### src/rtl/cpu6502_pkg.sv
// Shared encodings for the 6502-style address bus register and vector sequencer.
package cpu6502_pkg;

  localparam int unsigned BYTE_W = 8;

  typedef struct packed {
    logic [BYTE_W-1:0] hi;
    logic [BYTE_W-1:0] lo;
  } addr_t;

  localparam logic [2:0] AB_SRC_PC      = 3'd0;
  localparam logic [2:0] AB_SRC_AD      = 3'd1;
  localparam logic [2:0] AB_SRC_ZP      = 3'd2;
  localparam logic [2:0] AB_SRC_STACK   = 3'd3;
  localparam logic [2:0] AB_SRC_INDEXED = 3'd4;

  localparam logic [1:0] VEC_NMI   = 2'd0;
  localparam logic [1:0] VEC_RESET = 2'd1;
  localparam logic [1:0] VEC_IRQ   = 2'd2;

  localparam logic [BYTE_W-1:0] VEC_LO_NMI   = 8'hFA;
  localparam logic [BYTE_W-1:0] VEC_LO_RESET = 8'hFC;
  localparam logic [BYTE_W-1:0] VEC_LO_IRQ   = 8'hFE;
  localparam logic [BYTE_W-1:0] VEC_HI       = 8'hFF;

  localparam logic [1:0] ST_IDLE     = 2'd0;
  localparam logic [1:0] ST_FETCH_LO = 2'd1;
  localparam logic [1:0] ST_FETCH_HI = 2'd2;
  localparam logic [1:0] ST_LOAD     = 2'd3;

  // Reserved vector kind behaves as IRQ.
  function automatic logic [BYTE_W-1:0] vec_lo_byte(input logic [1:0] kind);
    case (kind)
      VEC_NMI:   vec_lo_byte = VEC_LO_NMI;
      VEC_RESET: vec_lo_byte = VEC_LO_RESET;
      default:   vec_lo_byte = VEC_LO_IRQ;
    endcase
  endfunction

endpackage

### src/rtl/vector_sequencer.sv
// Interrupt/reset vector fetch FSM: fetches the two vector bytes on clk_ph2 edges
// and pulses vec_load for one ph2 period.
module vector_sequencer
  import cpu6502_pkg::*;
(
  input  logic              sys_clock,
  input  logic              rst,
  input  logic              clk_ph2,
  input  logic              vec_req,
  input  logic [1:0]        vec_type,
  input  logic [BYTE_W-1:0] DBin,
  output logic [BYTE_W-1:0] vec_PCL,
  output logic [BYTE_W-1:0] vec_PCH,
  output logic              vec_load,
  output logic              vec_busy,
  output logic [BYTE_W-1:0] vec_lo_c,
  output logic              vec_drive_c
);

  logic [1:0]        state_q, state_d;
  logic [1:0]        type_q, type_d;
  logic [BYTE_W-1:0] pcl_d, pch_d;
  logic              load_d, busy_d;

  always_ff @(posedge sys_clock or negedge rst) begin
    if (!rst) begin
      state_q  <= ST_IDLE;
      type_q   <= VEC_RESET;
      vec_PCL  <= '0;
      vec_PCH  <= '0;
      vec_load <= 1'b0;
      vec_busy <= 1'b0;
    end else begin
      state_q  <= state_d;
      type_q   <= type_d;
      vec_PCL  <= pcl_d;
      vec_PCH  <= pch_d;
      vec_load <= load_d;
      vec_busy <= busy_d;
    end
  end

  // State only moves on ph2; requests are ignored until back in IDLE.
  always_comb begin
    state_d = state_q;
    type_d  = type_q;
    pcl_d   = vec_PCL;
    pch_d   = vec_PCH;
    if (clk_ph2) begin
      case (state_q)
        ST_IDLE: begin
          if (vec_req) begin
            state_d = ST_FETCH_LO;
            type_d  = vec_type;
          end
        end
        ST_FETCH_LO: begin
          pcl_d   = DBin;
          state_d = ST_FETCH_HI;
        end
        ST_FETCH_HI: begin
          pch_d   = DBin;
          state_d = ST_LOAD;
        end
        default: state_d = ST_IDLE;
      endcase
    end
    load_d = (state_d == ST_LOAD);
    busy_d = (state_d != ST_IDLE);
  end

  assign vec_drive_c = (state_q == ST_FETCH_LO) || (state_q == ST_FETCH_HI);
  assign vec_lo_c    = vec_lo_byte(type_q) + BYTE_W'(state_q == ST_FETCH_HI);

endmodule

### src/rtl/address_bus_reg.sv
// External address bus register with source mux and vector fetch sequencer.
// Optional AB_PAGE_CROSS_EN: indexed mode carries into ABH and reports page_cross.
module address_bus_reg
  import cpu6502_pkg::*;
(
  input  logic              sys_clock,
  input  logic              rst,
  input  logic              clk_ph1,
  input  logic              clk_ph2,
  input  logic [BYTE_W-1:0] PCLin,
  input  logic [BYTE_W-1:0] PCHin,
  input  logic [BYTE_W-1:0] ADLin,
  input  logic [BYTE_W-1:0] ADHin,
  input  logic [BYTE_W-1:0] IDXin,
  input  logic [BYTE_W-1:0] SPin,
  input  logic [BYTE_W-1:0] DBin,
  input  logic [2:0]        AB_src,
  input  logic              vec_req,
  input  logic [1:0]        vec_type,
  output logic [BYTE_W-1:0] ABL,
  output logic [BYTE_W-1:0] ABH,
  output logic [BYTE_W-1:0] vec_PCL,
  output logic [BYTE_W-1:0] vec_PCH,
  output logic              vec_load,
  output logic              vec_busy,
  output logic              page_cross
);

  addr_t             addr_q, addr_d, src_addr_c;
  logic              src_hold_c;
  logic [BYTE_W-1:0] vec_lo_c;
  logic              vec_drive_c;
`ifdef AB_PAGE_CROSS_EN
  logic              carry_c, page_q, page_d;
`endif

  vector_sequencer u_vector_sequencer (
    .sys_clock   (sys_clock),
    .rst         (rst),
    .clk_ph2     (clk_ph2),
    .vec_req     (vec_req),
    .vec_type    (vec_type),
    .DBin        (DBin),
    .vec_PCL     (vec_PCL),
    .vec_PCH     (vec_PCH),
    .vec_load    (vec_load),
    .vec_busy    (vec_busy),
    .vec_lo_c    (vec_lo_c),
    .vec_drive_c (vec_drive_c)
  );

  // Source decode; codes 5-7 hold the current address.
  always_comb begin
    src_addr_c = addr_q;
    src_hold_c = 1'b0;
`ifdef AB_PAGE_CROSS_EN
    carry_c    = 1'b0;
`endif
    case (AB_src)
      AB_SRC_PC:    src_addr_c = {PCHin, PCLin};
      AB_SRC_AD:    src_addr_c = {ADHin, ADLin};
      AB_SRC_ZP:    src_addr_c = {8'h00, ADLin};
      AB_SRC_STACK: src_addr_c = {8'h01, SPin};
      AB_SRC_INDEXED: begin
`ifdef AB_PAGE_CROSS_EN
        {carry_c, src_addr_c.lo} = {1'b0, ADLin} + {1'b0, IDXin};
        src_addr_c.hi = ADHin + BYTE_W'(carry_c);
`else
        src_addr_c.lo = ADLin + IDXin;
        src_addr_c.hi = ADHin;
`endif
      end
      default: src_hold_c = 1'b1;
    endcase
  end

  // ph1 update: vector address while busy (held in LOAD), else selected source.
  always_comb begin
    addr_d = addr_q;
`ifdef AB_PAGE_CROSS_EN
    page_d = page_q;
`endif
    if (clk_ph1) begin
      if (vec_busy) begin
        if (vec_drive_c) begin
          addr_d = {VEC_HI, vec_lo_c};
`ifdef AB_PAGE_CROSS_EN
          page_d = 1'b0;
`endif
        end
      end else if (!src_hold_c) begin
        addr_d = src_addr_c;
`ifdef AB_PAGE_CROSS_EN
        page_d = carry_c;
`endif
      end
    end
  end

  always_ff @(posedge sys_clock or negedge rst) begin
    if (!rst) begin
      addr_q <= '0;
`ifdef AB_PAGE_CROSS_EN
      page_q <= 1'b0;
`endif
    end else begin
      addr_q <= addr_d;
`ifdef AB_PAGE_CROSS_EN
      page_q <= page_d;
`endif
    end
  end

  assign ABL = addr_q.lo;
  assign ABH = addr_q.hi;
`ifdef AB_PAGE_CROSS_EN
  assign page_cross = page_q;
`else
  assign page_cross = 1'b0;
`endif

endmodule
### config.mk
export PLATFORM = ihp-sg13g2
export DESIGN_NAME = address_bus_reg
export DESIGN_NICKNAME = d
export VERILOG_FILES = /design/src/rtl/cpu6502_pkg.sv /design/src/rtl/vector_sequencer.sv /design/src/rtl/address_bus_reg.sv
export SDC_FILE = /design/constraint.sdc
export NUM_CORES = 1
export LEC_CHECK = 0
export BUFFER_PORTS_ARGS = -buffer_cell sg13g2_buf_2
export CAP_MARGIN = 20
export CORE_UTILIZATION = 25
export CTS_BUF_LIST = sg13g2_buf_8
export CTS_CLUSTER_DIAMETER = 30
export DETAILED_ROUTE_END_ITERATION = 10
export GPL_TIMING_DRIVEN = 0
export MAX_ROUTING_LAYER = Metal4
export SETUP_SLACK_MARGIN = 0.1
export SLEW_MARGIN = 20
export SYNTH_ARGS = -nofsm -noshare
export SYNTH_HDL_FRONTEND = slang
export SYNTH_SLANG_ARGS = --single-unit
### constraint.sdc
create_clock -name sys_clock -period 3 [get_ports sys_clock]
set_clock_uncertainty 0.05 [all_clocks]
set_input_delay 0.3 -clock sys_clock [delete_from_list [all_inputs] [get_ports sys_clock]]
set_output_delay 0.3 -clock sys_clock [all_outputs]
set_load 0.1 [all_outputs]
======== Yosys cells after proc, flatten, opt, wreduce, memory -nomap -nowiden ========
Index checks and enable logic that the tools add are counted.
cells by class
  equality and inequality tests ........... 9
  add/subtract/negate cells ............... 2
  reductions and logical operators ........ 12
  muxes and demuxes ....................... 8
operator list
  cell                  number
  $pmux W16 S5          1
  $mux W16              3
  $add A8 B8 Y8         1
  $eq A3 B2 Y1 const B  2
  $pmux W2 S3           1
  $pmux W3 S2           1
  $reduce_bool A6 Y1    1
  $add A4 B2 Y5         1
  $reduce_or A5 Y1      1
  $eq A2 B1 Y1 const B  2
  $eq A2 B2 Y1 const B  2
  $logic_not A2 Y1      2
  $mux W2               2
  $reduce_and A2 Y1     2
  $reduce_and A4 Y1     1
  $reduce_bool A2 Y1    2
  $eq A3 B1 Y1 const B  1
  $eq A3 B3 Y1 const B  1
  $logic_not A3 Y1      1
  $reduce_and A3 Y1     1
  $ne A2 B2 Y1 const B  1
  $logic_or A1 B1 Y1    1
storage, ports and cells
  output and inout bits ................... 35
  word-level logic and storage cells ...... 39
  input port bits ......................... 66
  flip-flop bits (word level) ............. 38

======== Longest topological paths before layout ========
Gate-level depths: netlist of run 1.
  depth after elaboration ................. 5
  gate-level depth with buffers ........... 9
  mapped depth without buffers ............ 6

======== By module ========
A second synthesis of run 1 with hierarchy kept.
second synthesis, totals
  cells, all modules ...................... 314
  area, all modules ....................... 4911.1 µm²
by module, submodules not included
  module            area each (µm²)  times used  cells an instance  seq. area each (µm²)
  address_bus_reg   3263.6           1           247                783.8
  vector_sequencer  1647.5           1           67                 1077.8

======== Least setup slack after synthesis of run 1 ========
OpenSTA, ideal clock, no wires.
  path kind ............................... register -> register
  from .................................... reg u_vector_sequencer.vec_busy
  to ...................................... reg addr_q (netlist bit ABL[7])
  stages on the path, launching flop included .. 7
  arrival ................................. 1234 ps
  setup slack ............................. 1588 ps
  buffers on the path ..................... 1
  required time ........................... 2823 ps
  period minus slack after synthesis ...... 1412 ps
  setup time .............................. 127 ps
  path through ............................ dfrbpq_1 -> buf_1 -> a21oi_2 -> o21ai_1 -> nor2_1 -> o21ai_1 -> nand3_1
on the way
  cells in the longest elaborated chain, start to end .. 2
  elaborated cells on any way between the ends .. 5
  those cells by class .................... eq/ne (1); mux (1); reduce/logical (3)
ends and longest elaborated chain
  item                                                        line                    text
  start: declaration                                          vector_sequencer.sv:15  output logic vec_busy,
  start signal: assignment                                    vector_sequencer.sv:39  vec_busy <= busy_d;
  $reduce_bool A6 Y1 (no line), or another cell as far along  -
  $reduce_and A4 Y1 (no line)                                 -
  end signal: assignment                                      address_bus_reg.sv:107  addr_q <= addr_d;
  end: declaration                                            address_bus_reg.sv:29   addr_t addr_q, addr_d, src_addr_c;
Several ways; a longest one is shown, not always the timed one.
A chain may end at the register's enable or synchronous reset.

======== Worst setup path after layout of run 1 ========
  from .................................... in AB_src[0]
  to ...................................... reg addr_q (netlist bit ABL[6])
on the way
  cells in the longest elaborated chain, start to end .. 4
  elaborated cells on any way between the ends .. 12
  those cells by class .................... eq/ne (4); mux (3); reduce/logical (5)
ends and longest elaborated chain
  item                                              line                   text
  start: declaration                                address_bus_reg.sv:17  input logic [2:0] AB_src,
  $eq A3 B3 Y1, or another cell as far along        address_bus_reg.sv:59  case (AB_src)
  $pmux W16 S5 or $reduce_or A5 Y1 (tied branches)  -
  $mux W16 or $reduce_bool A2 Y1 (tied branches)    -
  $mux W16 or $reduce_and A4 Y1 (tied branches)     -
Several ways; a longest one is shown, not always the timed one. The select of a mux whose other input is x is not followed.

==> results of run 1 <==
## per-layer routing
layer | up-vias | wire (um)
Metal4 | 0 | 346
Metal2 | 1139 | 6110
Metal3 | 55 | 6150
Metal1 | 1289 | -
Metal5 | - | 0
## synthesized netlist by cell type
cell,n
dfrbpq_1,38
mux2_1,33
o21ai_1,32
inv_1,24
a21oi_1,23
nor2_1,20
a22oi_1,16
nand2_1,10
xnor2_1,10
and2_1,9
nand2b_1,8
nand3_1,7
nor3_1,7
buf_2,6
nor2b_1,6
buf_1,5
or2_1,5
xor2_1,5
a221oi_1,3
buf_8,3
a21o_1,2
and3_1,2
nand3b_1,2
nand4_1,2
nor2_2,2
nor4_1,2
nor4_2,2
a21oi_2,1
buf_4,1
inv_2,1
nor3_2,1
or4_1,1
tielo,1
## kinds of logic (layout without fill, tap and decap cells)
kind of cell,after synthesis,count (layout),share of synthesized area
flops,38,38,0.410
mux,33,33,0.132
buf+inv,40,163,0.0691
simple gates,86,86,0.174
other cells,1,1,0.00160
xor+xnor,15,15,0.0479
compound gates,77,77,0.166
## per-stage QoR
step	total power [mW]	setup WS, ps
global placement	2.39	1570
finish	2.76	1410
global route	2.89	1280
detailed placement	2.42	1220
floorplan	2.10	1590
CTS	2.79	1410
## worst max-delay path: stages
cell	delay (ps)
buf_2	70
buf_2	110
buf_1	230
buf_2	160
buf_1	220
a22oi_1	140
o21ai_1	160
and2_1	120
a221oi_1	60
## power by group
| group | switching [mW] | internal [mW] | total [mW] |
|---|---|---|---|
| Clock | 0.142 | 0.222 | 0.365 |
| Combinational | 0.988 | 0.342 | 1.33 |
| Sequential | 0.0755 | 0.993 | 1.07 |
## final timing paths
path                                              from                             to  depth (start not counted)
setup reg to reg           u_vector_sequencer.vec_busy                         ABL[3]                          8
setup / recovery                             AB_src[0]                         ABL[6]                          9
min in group asynchronous                          rst    u_vector_sequencer.vec_busy                          2
hold reg to reg                                 ABL[2]                         ABL[2]                          2
max in group asynchronous                          rst  u_vector_sequencer.state_q[1]                          3
hold / removal                             vec_type[0]   u_vector_sequencer.type_q[0]                          2
## sequential cells by signal, indices dropped and copies added (netlist names)
| signal | flops |
|---|---|
| ABH | 8 |
| ABL | 8 |
| u_vector_sequencer.vec_PCH | 8 |
| u_vector_sequencer.vec_PCL | 8 |
| u_vector_sequencer.state_q | 2 |
| u_vector_sequencer.type_q | 2 |
| u_vector_sequencer.vec_busy | 1 |
| u_vector_sequencer.vec_load | 1 |
## area by class of cell
cell class / count / area, um^2
Buffer: 15 / 176
Multi-Input combinational cell: 211 / 2360
Inverter: 25 / 138
Sequential cell: 38 / 1860
Timing Repair Buffer: 112 / 989
Tie cell: 1 / 7.26
Clock inverter: 2 / 10.9
Clock buffer: 9 / 212
Fill cell: 1206 / 12000
==> run summary, run 1 <==
Critical Path Sink Type: flop
Area Overhead vs Synth: 26.7%
GRT Metal2 Usage: 0.139
Final instance area: 5760 um^2
Syn nets: 356
Via Count: 2,483
Inserted Diodes: 0
Fin nets: 479
Pin count of the biggest net entering global routing: 9
CTS Buffer Depth: 2
Setup TNS: 0 ps
Tap Count: 0
Root Driver: buf_8
# clock sinks: 38
Initial drt markers: 110
Dpl cells: 402
Reg-to-reg slack, setup: 1520 ps
Required time of the critical path: 2990 ps
Syn_area_per_cell: 15.7 um^2
WHS: 213 ps
Final setup violation count: 0
Routed WL per cell: 30.5 um
Seq cells post-synth: 38
Worst IR drop on VDD: 3.95 mV
DRC viols: 0
Vias in the first global route: 2,673
Vias/cell: 6.01
Leakage: 776 nW
Die Y: 170 um
Final ANT Viol Nets: 0
Most frequent cells in the layout: buf_2 (103), dfrbpq_1 (38), mux2_1 (33)
Total grt overflow: 0
Layout cell share with drive strength beyond 1: 0.298
Number of max-cap violations: 0
H-tree levels: 3
Max-fanout violation count: 0
TritonCTS clock tree: done
Post-synth top area share: 0.410
Min cycle time layout: 1590 ps
Post-DP Area: 5530 um^2
GRT busiest layer: Metal2
RSZ-0062 raised after global routing: no
Slew @ Worst Pin: 324 ps
Cells after synthesis: 290
Post-synthesis cell area: 4550 um^2
DPL Wire Length: 10,500 um
Cell Count, Final, Fillers Out: 413
Pins Over Slew Limit: 0
Chip Width: 170 um
Kind of critical path: in2reg
Library cells used by synthesis: 33
Area leader, netlist: dfrbpq_1
WL final: 12,600 um
GR Metal3 Demand/Resource: 0.101
Post-CTS setup buffer count: 0
Achievable Freq: 630 MHz
Initial Util: 0.256
Buffers added on ports: 97
First drt pass iteration count: 4
WP data arrival: 1570 ps
Worst Setup Start Kind: input port
Status: finished clean
Hold crit path type: in2reg
Hold Vio Cnt, Final: 0
Die area: 28,800 um^2
First-pass GRT wire length: 18,700 um
Initial antenna violation count: 0
Core Box Area: 17,800 um^2
PwrDens: 480 nW/um^2
Clock Latency Late Sink: 170 ps
Final Util: 0.324
Seq/Total Area, Yosys: 0.410
Clock-pin slew on the worst setup and hold paths: 30 ps
CP max FO: 8
Site Rows: 35
Ys Warns: 1
Slew margin rel.: 0.871
Main area contributors after synthesis: dfrbpq_1 (41%), mux2_1 (13%), o21ai_1 (6.4%)
# resized after CTS: 0
Metal4 usage: 0
Total CTS buffers: 9
Most common cell after layout, fill and taps aside: buf_2
Gr usage total: 0.0822
Routability cong.: 0.741
Top Ports: 101
Period utilization: 0.529
Hold buffer count at CTS: 0
Note: power is estimated with default switching activity, not from simulation.
==> run 2, diff against run 1 <==
==> constraint.sdc (replaced) <==
create_clock -name sys_clock -period 1.66 [get_ports sys_clock]
set_clock_uncertainty 0.05 [all_clocks]
set_input_delay 0.166 -clock sys_clock [delete_from_list [all_inputs] [get_ports sys_clock]]
set_output_delay 0.166 -clock sys_clock [all_outputs]
set_load 0.1 [all_outputs]
==> run 2 against run 1 <==
Via count is 0.28% lower. Clock power is 81% higher. Non-clock buffer count stayed put. Sequential cell count stayed put. Final cell count stayed put. Worst hold slack worse by 140 ps. Total power is 81% higher. Largest power group unchanged.
==> run summary, run 2 (synthesized netlist as in run 1, its figures left out) <==
H-tree levels: 3 (unchanged)
Net Sw Power: 2.18 mW (was 1.21 mW)
Chip Width: 170 um (unchanged)
Routability cong.: 0.741 (unchanged)
Leakage: 776 nW (about the same)
Worst Setup Start Kind: flop (was input port)
Core Box Area: 17,800 um^2 (unchanged)
Routed WL per cell: 30.6 um (was 30.5 um)
Final ANT Viol Nets: 0 (unchanged)
Switching part of the total: 0.436 (about the same)
WP data arrival: 1410 ps (was 1570 ps)
Tap Count: 0 (unchanged)
Required time of the critical path: 1670 ps (was 2990 ps)
Via Count: 2,476 (was 2,483)
Layout cell share with drive strength beyond 1: 0.305 (was 0.298)
Period utilization: 0.843
Total grt overflow: 0 (unchanged)
Crit path max-delay family: buffers and inverters (unchanged)
Buffers added on ports: 97 (unchanged)
Vias in the first global route: 2,673 (unchanged)
Place WS: 17.9 ps (was 1220 ps)
Setup TNS: 0 ps (unchanged)
Slowest CP cell: dfrbpq_1 (was buf_1)
DPL Wire Length: 10,500 um (unchanged)
Slew @ Worst Pin: 324 ps (about the same)
Kind of critical path: reg2reg (was in2reg)
Top Ports: 101 (unchanged)
Status: finished clean (unchanged)
Critical Path Sink Type: flop (unchanged)
Hold crit path type: in2reg (unchanged)
CP max FO: 8 (unchanged)
Clock Latency Late Sink: 170 ps (about the same)
DRC viols: 0 (unchanged)
Worst-path cell chain: buf_1, buf_1, nand2b_1, nor2b_1, buf_2, buf_2, nand4_1, and2_1 (was buf_2, buf_2, buf_1, buf_2, buf_1, a22oi_1, o21ai_1, and2_1, a221oi_1)
Final setup violation count: 0 (unchanged)
Flop pwr share: 0.386 (was 0.387)
Site Rows: 35 (unchanged)
Area Overhead vs Synth: 26.8% (was 26.7%)
Initial Util: 0.256 (unchanged)
Initial drt markers: 129 (was 110)
Fin nets: 479 (unchanged)
Critical path buffer and inverter count: 4 (was 5)
Clock share of power: 0.132 (about the same)
Root Driver: buf_8 (unchanged)
TritonCTS clock tree: done (unchanged)
Total CTS buffers: 9 (unchanged)
Number of max-cap violations: 0 (unchanged)
Slew margin rel.: 0.871 (about the same)
Post-CTS setup buffer count: 0 (unchanged)
WL final: 12,600 um (about the same)
Gr usage total: 0.0822 (unchanged)
# fillers: 1,207 (was 1,206)
Worst IR drop on VDD: 7.13 mV (was 3.95 mV)
Most frequent cells in the layout: buf_2 (106), dfrbpq_1 (38), mux2_1 (33) (was buf_2 (103), dfrbpq_1 (38), mux2_1 (33))
First-pass GRT wire length: 18,700 um (unchanged)
Vias/cell: 6.00 (was 6.01)
# clock sinks: 38 (unchanged)
Die Y: 170 um (unchanged)
Initial antenna violation count: 0 (unchanged)
Gate power share: 0.482 (was 0.481)
Hold Vio Cnt, Final: 0 (unchanged)
CTS Buffer Depth: 2 (unchanged)
Most common cell after layout, fill and taps aside: buf_2 (unchanged)
Internal Power: 2.82 mW (was 1.56 mW)
First drt pass iteration count: 4 (unchanged)
RSZ-0062 raised after global routing: no (unchanged)
PwrDens: 868 nW/um^2 (was 480 nW/um^2)
Min cycle time layout: 1400 ps
Setup ws final: 260 ps (was 1410 ps)
Achievable Freq: 714 MHz
Inserted Diodes: 0 (unchanged)
Die area: 28,800 um^2 (unchanged)
Pins Over Slew Limit: 0 (unchanged)
Pin count of the biggest net entering global routing: 9 (unchanged)
Clock-pin slew on the worst setup and hold paths: 30 ps (about the same)
Largest stage delay, worst path: 180 ps (was 230 ps)
Max-fanout violation count: 0 (unchanged)
-- run 2: changes by cell type in the layout (fill, tap and decap cells not counted) --
cell	previous run	this run
buf_2	103	106
buf_1	20	17
-- run 2: area by class of cell --
type | count | area [um^2] | share of cell area
clock buffers | 9 | 212 | 0.0368
flip-flops and latches | 38 | 1860 | 0.323
clock inverters | 2 | 10.9 | 0.00189
tie cells | 1 | 7.26 | 0.00126
inverters | 25 | 138 | 0.0239
repair buffers | 112 | 994 | 0.173
plain buffers | 15 | 176 | 0.0305
multi-input cells | 211 | 2360 | 0.410
-- run 2: what timing repair did --
item                       in CTS  in global routing
hold endpoints to repair        0                  0
hold buffers                    0                  0
setup endpoints to repair       0                  9
gates resized for setup         0                  3
-- run 2: final timing paths --
| path | cells after the start | endpoint | slack, ps | from |
|---|---|---|---|---|
| setup / recovery | 8 | ABL[3] | 260 | u_vector_sequencer.vec_busy |
| hold / removal | 2 | u_vector_sequencer.type_q[0] | 80 | vec_type[0] |
| setup reg to reg | 8 | ABL[3] | 260 | u_vector_sequencer.vec_busy |
| hold reg to reg | 2 | ABL[2] | 240 | ABL[2] |
| max in group asynchronous | 3 | u_vector_sequencer.state_q[1] | 960 | rst |
| min in group asynchronous | 2 | u_vector_sequencer.vec_busy | 300 | rst |
-- run 2: routing by layer --
metal | share of wire | vias to the layer above | track usage | routed length [um]
Metal1 | - | 1288 | - | -
Metal2 | 0.49 | 1128 | 0.139 | 6140
Metal3 | 0.48 | 60 | 0.101 | 6110
Metal4 | 0.031 | 0 | 0 | 387
Metal5 | 0 | - | - | 0
-- run 2: through the flow --
stage	hold slack [ps]	power, mW	area, um^2	util	cells
2_1_floorplan	188	3.79	4550	-	290
3_3_place_gp	225	4.32	5430	0.305	387
3_5_place_dp	235	4.37	5530	0.311	402
4_1_cts	65.7	5.05	5760	0.324	413
6_report	78.0	5.00	5760	0.324	413
5_1_grt	69.4	5.23	5760	0.324	413
-- run 2: power groups by stage --
stage	Clock (mW)	Combinational, mW	Sequential (mW)
after floorplan	0	0.587	3.20
after global placement	0	2.39	1.93
after detailed placement	0	2.43	1.95
after CTS	0.678	2.43	1.94
after global routing	0.721	2.54	1.98
final	0.662	2.41	1.93
==> run 3, diff against run 2 <==
==> constraint.sdc (replaced) <==
create_clock -name sys_clock -period 1.4 [get_ports sys_clock]
set_clock_uncertainty 0.05 [all_clocks]
set_input_delay 0.14 -clock sys_clock [delete_from_list [all_inputs] [get_ports sys_clock]]
set_output_delay 0.14 -clock sys_clock [all_outputs]
set_load 0.1 [all_outputs]
==> run 3 against run 2 <==
Final cell count grew 2.2%. Sequential share of layout area shrank 0.51 points. Total power grew 20%. Setup slack lost 94 ps. Critical path type is now in2reg.
==> run summary, run 3 (synthesized netlist as in run 1, its figures left out) <==
Hold path cells: 2 (unchanged)
Worst R2R End: ABL[1] (was ABL[3])
Pin count of the biggest net entering global routing: 9 (unchanged)
Routability cong.: 0.703 (was 0.741)
Layout cell share with drive strength beyond 1: 0.315 (was 0.305)
Gr usage total: 0.0817 (was 0.0822)
Period utilization: 0.882
RR Startpoint: u_vector_sequencer.state_q[1] (was u_vector_sequencer.vec_busy)
Clock Latency Late Sink: 170 ps (about the same)
Max-fanout violation count: 0 (unchanged)
Crit path top cell by count: buf_2
Inserted Diodes: 0 (unchanged)
Kind of critical path: in2reg (was reg2reg)
# clock sinks: 38 (unchanged)
H-tree levels: 3 (unchanged)
Area of the multi-input gates: 2370 um^2 (was 2360 um^2)
Vias in the first global route: 2,680 (was 2,673)
Initial drt markers: 78 (was 129)
Leakage: 776 nW (about the same)
Most frequent cells in the layout: buf_2 (107), dfrbpq_1 (37), mux2_1 (33) (was buf_2 (106), dfrbpq_1 (38), mux2_1 (33))
Largest stage delay, worst path: 170 ps (was 180 ps)
Depth of the worst register-to-register path: 7 (was 8)
WL final: 12,500 um (was 12,600 um)
Root Driver: buf_8 (unchanged)
Hold buffer count at CTS: 0 (unchanged)
DPL Wire Length: 10,500 um (about the same)
Buffers added on ports: 97 (unchanged)
# fillers: 1,204 (was 1,207)
Min cycle time layout: 1230 ps
CTS Buffer Depth: 2 (unchanged)
Achievable Freq: 810 MHz
Total CTS buffers: 9 (unchanged)
Die area: 28,800 um^2 (unchanged)
Seq. cell area: 1860 um^2 (about the same)
Hold Path End: u_vector_sequencer.type_q[0] (unchanged)
Pins Over Slew Limit: 0 (unchanged)
WHS: 53.6 ps (was 78.0 ps)
WL Metal2: 6690 um (was 6140 um)
Top Ports: 101 (unchanged)
Final ANT Viol Nets: 0 (unchanged)
Hold Vio Cnt, Final: 0 (unchanged)
Hold crit path type: in2reg (unchanged)
Routed WL per cell: 29.6 um (was 30.6 um)
PwrDens: 1020 nW/um^2 (was 868 nW/um^2)
Fin nets: 483 (was 479)
Reg-to-reg slack, setup: 180 ps (was 260 ps)
Metal4 wire len: 19 um (was 387 um)
Slew @ Worst Pin: 326 ps (was 324 ps)
Via Count: 2,429 (was 2,476)
Crit path max-delay family: buffers and inverters (unchanged)
Total grt overflow: 0 (unchanged)
WP data arrival: 1220 ps (was 1410 ps)
Vias/cell: 5.76 (was 6.00)
Clock-pin slew on the worst setup and hold paths: 30 ps (about the same)
RSZ-0062 raised after global routing: yes (was no)
Status: finished clean (unchanged)
Critical Path Sink Type: flop (unchanged)
Site Rows: 35 (unchanged)
Worst IR drop on VDD: 7.88 mV (was 7.13 mV)
Final setup violation count: 0 (unchanged)
DRC viols: 0 (unchanged)
Cell Count, Final, Fillers Out: 422 (was 413)
Metal3 WL: 5770 um (was 6110 um)
Tap Count: 0 (unchanged)
Dpl cells: 403 (was 402)
Die Y: 170 um (unchanged)
Required time of the critical path: 1390 ps (was 1670 ps)
Initial Util: 0.256 (unchanged)
First drt pass iteration count: 4 (unchanged)
Area Overhead vs Synth: 28.9% (was 26.8%)
Chip Width: 170 um (unchanged)
Worst-path cell chain: buf_2, buf_2, buf_2, buf_2, buf_2, a22oi_1, o21ai_1, and2_1, a221oi_1 (was buf_1, buf_1, nand2b_1, nor2b_1, buf_2, buf_2, nand4_1, and2_1)
Initial antenna violation count: 0 (unchanged)
Setup TNS: 0 ps (unchanged)
First-pass GRT wire length: 18,600 um (was 18,700 um)
Slowest CP cell: o21ai_1 (was dfrbpq_1)
Number of max-cap violations: 0 (unchanged)
CP max FO: 8 (unchanged)
TritonCTS clock tree: done (unchanged)
Most common cell after layout, fill and taps aside: buf_2 (unchanged)
Worst Setup Start Kind: input port (was flop)
Critical path buffer and inverter count: 5 (was 4)
Hold Path Origin: vec_type[0] (unchanged)
Slew margin rel.: 0.870 (was 0.871)
Core Box Area: 17,800 um^2 (unchanged)
-- run 3: metal layers --
metal   part of all wire  GRT usage
Metal4            0.0015          0
Metal5                 0          -
Metal2              0.54      0.142
Metal3              0.46     0.0979
-- run 3: how the worst max path moves through the flow --
stage,from,endpoint,slack (ps),depth (start not counted)
global route,u_vector_sequencer.vec_busy,ABL[3],90,8
detailed placement,AB_src[0],ABL[6],-200,9
global placement,AB_src[0],ABH[5],160,8
floorplan,u_vector_sequencer.vec_busy,ABL[7],150,6
CTS,u_vector_sequencer.vec_busy,ABL[3],90,8
finish,AB_src[0],ABL[6],170,9
-- run 3: what timing repair did --
item / 4_1_cts / 5_1_grt
setup buffers: 2 / 1
pin swaps: 1 / 1
endpoints found under the setup margin: 15 / 13
resized for setup: 6 / 3
-- run 3: layout make-up --
cell class	instances	share of cell area
timing repair buffer	116	0.180
inverter	25	0.0235
tie	1	0.00124
buffer	15	0.0300
sequential	38	0.318
clock buffer	9	0.0362
clock inverter	7	0.00650
multi-input combinational	211	0.404
-- run 3: report_power, final --
group | total, mW | internal [mW] | switching [mW]
clock | 0.801 | 0.487 | 0.314
combinational | 2.88 | 0.758 | 2.12
sequential | 2.30 | 2.13 | 0.172
-- run 3: per-stage QoR --
stage	cell area (um^2)	worst slack, ps	power (mW)	util
after detailed placement	5540	-204	5.19	0.312
after floorplan	4550	149	4.49	-
after global placement	5430	155	5.13	0.305
after global routing	5860	87.0	6.25	0.330
final	5860	165	5.99	0.330
after CTS	5830	94.8	6.03	0.328
